`config.mk`:
```
export PLATFORM = asap7
export DESIGN_NAME = exec_ctrl_datapath
export DESIGN_NICKNAME = d
export VERILOG_FILES = /design/src/rtl/exec_ctrl_datapath.sv
export SDC_FILE = /design/constraint.sdc
export NUM_CORES = 2
export LEC_CHECK = 0
export BUFFER_PORTS_ARGS = -buffer_cell BUFx2_ASAP7_75t_R
export CAP_MARGIN = 20
export CORE_ASPECT_RATIO = 0.7
export CORE_MARGIN = 1
export CORE_UTILIZATION = 57
export CORNER = TC
export DETAILED_ROUTE_END_ITERATION = 7
export PLACE_DENSITY = 0.74
export SYNTH_ARGS = -nofsm -noshare
export SYNTH_HDL_FRONTEND = slang
export SYNTH_SLANG_ARGS = --single-unit
```
`constraint.sdc`:
```
# times in ps, capacitances in fF
create_clock -name clk -period 930 [get_ports clk]
set_input_delay 93 -clock clk [delete_from_list [all_inputs] [get_ports clk]]
set_output_delay 93 -clock clk [all_outputs]
set_load 10 [all_outputs]
```
`src/rtl/exec_ctrl_datapath.sv`:
```
// Execute-stage core of the single-cycle MIPS CPU: opcode decode, 32-bit ALU,
// word-addressed data memory and the register write-back mux.
module exec_ctrl_datapath #(
  parameter int unsigned MEM_DEPTH = 64
) (
  input  logic        clk,
  input  logic        rst,
  input  logic [5:0]  opcode,
  input  logic [31:0] read_data1,
  input  logic [31:0] read_data2,
  input  logic [31:0] imm_ext,
  output logic        pc_wre,
  output logic        alu_src_b,
  output logic        alu_m2reg,
  output logic        reg_wre,
  output logic        ins_mem_rw,
  output logic        data_mem_rw,
  output logic        ext_sel,
  output logic        pc_src,
  output logic        reg_out,
  output logic [2:0]  alu_op,
  output logic        zero,
  output logic [31:0] result,
  output logic [31:0] write_data
);

  localparam int unsigned AW = $clog2(MEM_DEPTH);

  localparam logic [5:0] OpAdd  = 6'b000000;
  localparam logic [5:0] OpAddi = 6'b000001;
  localparam logic [5:0] OpSub  = 6'b000010;
  localparam logic [5:0] OpOri  = 6'b010000;
  localparam logic [5:0] OpAnd  = 6'b010001;
  localparam logic [5:0] OpOr   = 6'b010010;
  localparam logic [5:0] OpMove = 6'b100000;
  localparam logic [5:0] OpSw   = 6'b100110;
  localparam logic [5:0] OpLw   = 6'b100111;
  localparam logic [5:0] OpBeq  = 6'b110000;
  localparam logic [5:0] OpHalt = 6'b111111;

  logic          pc_wre_dec;
  logic          reg_wre_dec;
  logic          mem_wr_dec;
  logic [31:0]   alu_b;
  logic [AW-1:0] mem_idx;
  logic [31:0]   mem_q [MEM_DEPTH];

  always_comb begin
    pc_wre_dec  = 1'b1;
    alu_src_b   = 1'b0;
    alu_m2reg   = 1'b0;
    reg_wre_dec = 1'b0;
    mem_wr_dec  = 1'b0;
    ext_sel     = 1'b0;
    reg_out     = 1'b0;
    alu_op      = 3'b000;
    case (opcode)
      OpAdd, OpMove: begin
        reg_wre_dec = 1'b1;
        ext_sel     = 1'b1;
        reg_out     = 1'b1;
      end
      OpAddi: begin
        alu_src_b   = 1'b1;
        reg_wre_dec = 1'b1;
        ext_sel     = 1'b1;
      end
      OpSub: begin
        reg_wre_dec = 1'b1;
        ext_sel     = 1'b1;
        reg_out     = 1'b1;
        alu_op      = 3'b001;
      end
      OpOri: begin
        alu_src_b   = 1'b1;
        reg_wre_dec = 1'b1;
        alu_op      = 3'b011;
      end
      OpAnd: begin
        reg_wre_dec = 1'b1;
        ext_sel     = 1'b1;
        reg_out     = 1'b1;
        alu_op      = 3'b100;
      end
      OpOr: begin
        reg_wre_dec = 1'b1;
        ext_sel     = 1'b1;
        reg_out     = 1'b1;
        alu_op      = 3'b011;
      end
      OpSw: begin
        alu_src_b  = 1'b1;
        mem_wr_dec = 1'b1;
        ext_sel    = 1'b1;
      end
      OpLw: begin
        alu_src_b   = 1'b1;
        alu_m2reg   = 1'b1;
        reg_wre_dec = 1'b1;
        ext_sel     = 1'b1;
      end
      OpBeq: begin
        ext_sel = 1'b1;
        alu_op  = 3'b001;
      end
      OpHalt: begin
        pc_wre_dec = 1'b0;
        ext_sel    = 1'b1;
      end
      default: ;
    endcase
  end

  // Reset suppresses every state-changing strobe; the remaining decode stays live.
  assign pc_wre      = pc_wre_dec & ~rst;
  assign reg_wre     = reg_wre_dec & ~rst;
  assign data_mem_rw = mem_wr_dec & ~rst;
  assign pc_src      = (opcode == OpBeq) & zero & ~rst;
  assign ins_mem_rw  = 1'b1;

  assign alu_b = alu_src_b ? imm_ext : read_data2;

  always_comb begin
    result = '0;
    case (alu_op)
      3'b000: result = read_data1 + alu_b;
      3'b001: result = read_data1 - alu_b;
      3'b010: result = alu_b - read_data1;
      3'b011: result = read_data1 | alu_b;
      3'b100: result = read_data1 & alu_b;
      3'b101: result = ~read_data1 & alu_b;
      3'b110: result = read_data1 ^ alu_b;
      3'b111: result = read_data1 ~^ alu_b;
      default: result = '0;
    endcase
  end

  assign zero = (result == 32'd0);

  // Byte address -> word index; upper bits dropped so addresses wrap.
  assign mem_idx = result[AW+1:2];

  always_ff @(posedge clk) begin
    if (rst) begin
      for (int i = 0; i < int'(MEM_DEPTH); i++) begin
        mem_q[i] <= '0;
      end
    end else if (data_mem_rw) begin
      mem_q[mem_idx] <= read_data2;
    end
  end

  assign write_data = alu_m2reg ? mem_q[mem_idx] : result;

endmodule

```
==> results.ini <==
[cells_and_area]
design_area_um2=1710
drive_gt1_share_pct=45.1
regMostFlops=mem_q
top_regs=mem_q x2048
num-fill-cells=13300
area_growth_pct=5.90
fin_cells=12400
diodes=0
layout.nets=12000
largest_reg_flops=2048

[power]
clkPwrFrac_pct=31.7
switchingPower_mw=2.19
p_seq_share_pct=35.9
power_density_nw_per_um2=4260
switching_share_pct=30.1
combPwrFrac_pct=32.4
p_int_mw=5.08
vdd_drop_max_v=0.00243
leakagePower_nw=1830

[timing]
min_period_over_period_pct=106
setup_violations=33
finalWorstPathRequiredPeriod_ps=987
drv_slew=366
layout_setup_ws_ps=-57.0
relSlewSlack_pct=-39.1
hold-worst-slack_ps=23.3
worst_pin_slew_ps=445
hold_violations=0
clock.fmax_ghz=1.01
finalClockSkew_ps=0
rsz0062_at_grt=true

[yosys]
ys_seq_area_share_pct=37.1
synthArstFlopShare_pct=0
yosysWarnings=1
synth_cell_types=53
synth_ff_type=DFFHQNx1
synth_seq_cells=2048
syn-num-nets=12300
syn_avg_cell_area_um2=0.133
syn_area_um2=1610
syn_inst=12200

[placed_design]
dpl_cell_area_um2=1620
dp_slack_ps=-74.3
dp_hpwl_um=31000
placed_cells=12200
port_buffers=179
gp_congestion=0.642

[floorplan]
io_pins=181
dieArea_um2=3050
die_h_um=46.5
start_util_pct=57.3
rows=164
core-area_um2=2810
dieWidth_um=65.6

[clock_tree]
cts_buffers=100
root_buffer=BUFx16f
clock_path_buffers=3
clk_latency_ps=107
path_clk_slew_ps=17
cts_tree=done
h-tree-depth=3
cts_sinks=2048

[worst_setup_path]
start_kind=primary input
endpoint_kind=output pin
worstPathRequired_ps=837
arrival_ps=894
worstPathMaxFanout=5
rr_worst_depth=2
critPathKind=primary input to output pin

[route]
antenna_left=0
wl_per_cell_um=3.73
dr.pass1.iters=4
drt_iter0_markers=3243
num_vias=124000
vias_per_cell=9.95
drc=0
drt-total-wl_um=46500

[flow_run]
drv_cap=0

[global_routing]
grt_pass1_vias=104000
overflow=0
grt_pass1_wl_um=65600
grt_max_degree=125
grt_use_total_pct=17.3

[run_status]
status=finished, violations left
violations=slew limit, setup timing

[min_path]
hp-class=primary input to flop
hold_path_depth=2

## cell usage after synthesis, types with 14 or more instances
cell type	count	area (um2)
OA21x2	2351	240
OAI21x1	2102	245
DFFHQNx1	2048	597
BUFx2	1218	88.8
AO21x1	954	83.5
AND2x2	841	73.6
OR3x1	450	39.4
OA211x2	322	37.6
BUFx3	234	20.5
OA22x2	226	33.0
NAND2x1	192	16.8
AND3x1	185	16.2
INVx1	152	6.65
OR2x2	146	12.8
AO221x1	94	13.7
AND4x1	77	7.86
XNOR2x2	65	10.4
OR4x1	48	4.90
AO32x1	47	5.48
NOR2x1	46	4.02
AOI21x1	41	4.78
MAJx2	32	4.20
AOI22x1	31	4.52
AO22x1	30	3.94
AO211x2	29	6.77
OA33x2	26	3.79
XOR2x2	19	3.05
AOI211x1	18	3.15
NAND3x1	16	2.57
NOR3x1	14	2.25
## cells by family after synthesis
group | after synthesis | share of synthesized area [%]
compound gates | 6325 | 43.1
flops | 2048 | 37.1
simple gates | 2043 | 11.4
buf+inv | 1615 | 7.27
xor+xnor | 86 | 0.858
fa+ha+maj | 34 | 0.286
other cells | 1 | 0.00271
## per-stage QoR
step	total power, mW	TNS [ps]	utilization, %
floorplan	4.32	-36.3	-
global placement	4.84	-1716	57.7
detailed placement	4.84	-1750	57.7
CTS	7.14	-497	60.3
global route	7.37	-1353	60.7
finish	7.27	-1040	60.7
## power groups by stage
stage	Clock (mW)	Sequential [mW]	Combinational, mW
6_report	2.30	2.61	2.36
5_1_grt	2.36	2.61	2.41
4_1_cts	2.29	2.62	2.24
3_5_place_dp	0	2.71	2.13
3_3_place_gp	0	2.71	2.13
2_1_floorplan	0	2.71	1.61
## routing by layer
metal	up-vias	wire [um]	track usage, %
M1	42800	-	-
M7	-	9	0.0290
M6	4	58	0.0966
M4	792	9040	7.90
M3	11300	20700	32.4
M5	42	933	2.15
M2	68900	15700	42.5
## layout by cell type, fill, tap and decap left out, types with 181 or more instances in the layout
cell	synthesis	final
DFFHQNx1	2048	2048
OAI21x1	2102	2102
NAND2x1	192	191
BUFx6f	6	314
BUFx3	234	493
AND3x1	185	181
OR3x1	450	446
OA211x2	322	322
OA22x2	226	226
OA21x2	2351	2351
AND2x2	841	838
AO21x1	954	951
## critical path: stages
cell and delay, ps:
BUFx12f 14, XOR2x2 25, AO33x2 45, NAND2x2 19, INVx4 8, AND3x1 14
AO21x1 25, FAx1 34, INVx1 23, OR3x1 33, AO211x2 27, NAND2x1 14
OA31x2 32, XOR2x2 24, AOI221x1 39, BUFx6f 36, OR3x2 53, BUFx6f 34
BUFx12f 21, BUFx6f 23, OR3x1 25, OA211x2 36, AO221x1 44, OA211x2 58
AOI22x1 32, BUFx6f 36
## cell type report
class / instances / area, um2 / share of cell area, %
clock inverters: 28 / 3.27 / 0.191
repair inverters: 1 / 0.190 / 0.0111
clock buffers: 156 / 55.8 / 3.27
well taps: 494 / 14.4 / 0.844
inverters: 156 / 7.30 / 0.428
tie cells: 1 / 0.0437 / 0.00256
repair buffers: 1076 / 130 / 7.62
multi-input cells: 8488 / 899 / 52.6
flip-flops and latches: 2048 / 597 / 35.0
## worst paths after layout
| check | endpoint | slack, ps | startpoint |
|---|---|---|---|
| max | write_data[24] | -57 | opcode[4] |
| min | mem_q[38][30]$_SDFFCE_PN0P_ | 23 | read_data2[30] |
| max reg2reg | mem_q[58][28]$_SDFFCE_PN0P_ | 809 | mem_q[58][28]$_SDFFCE_PN0P_ |
| min reg2reg | mem_q[56][10]$_SDFFCE_PN0P_ | 66 | mem_q[56][10]$_SDFFCE_PN0P_ |
## what timing repair did
| item | 4_1_cts | 5_1_grt |
|---|---|---|
| hold buffers | 0 | 0 |
| gates resized for setup | 237 | 107 |
| endpoints found under the setup margin | 34 | 34 |
| gates cloned | 14 | 20 |
| pin swaps | 68 | 92 |
| setup buffers | 39 | 46 |
No activity file was read; power rests on OpenSTA's default activity.
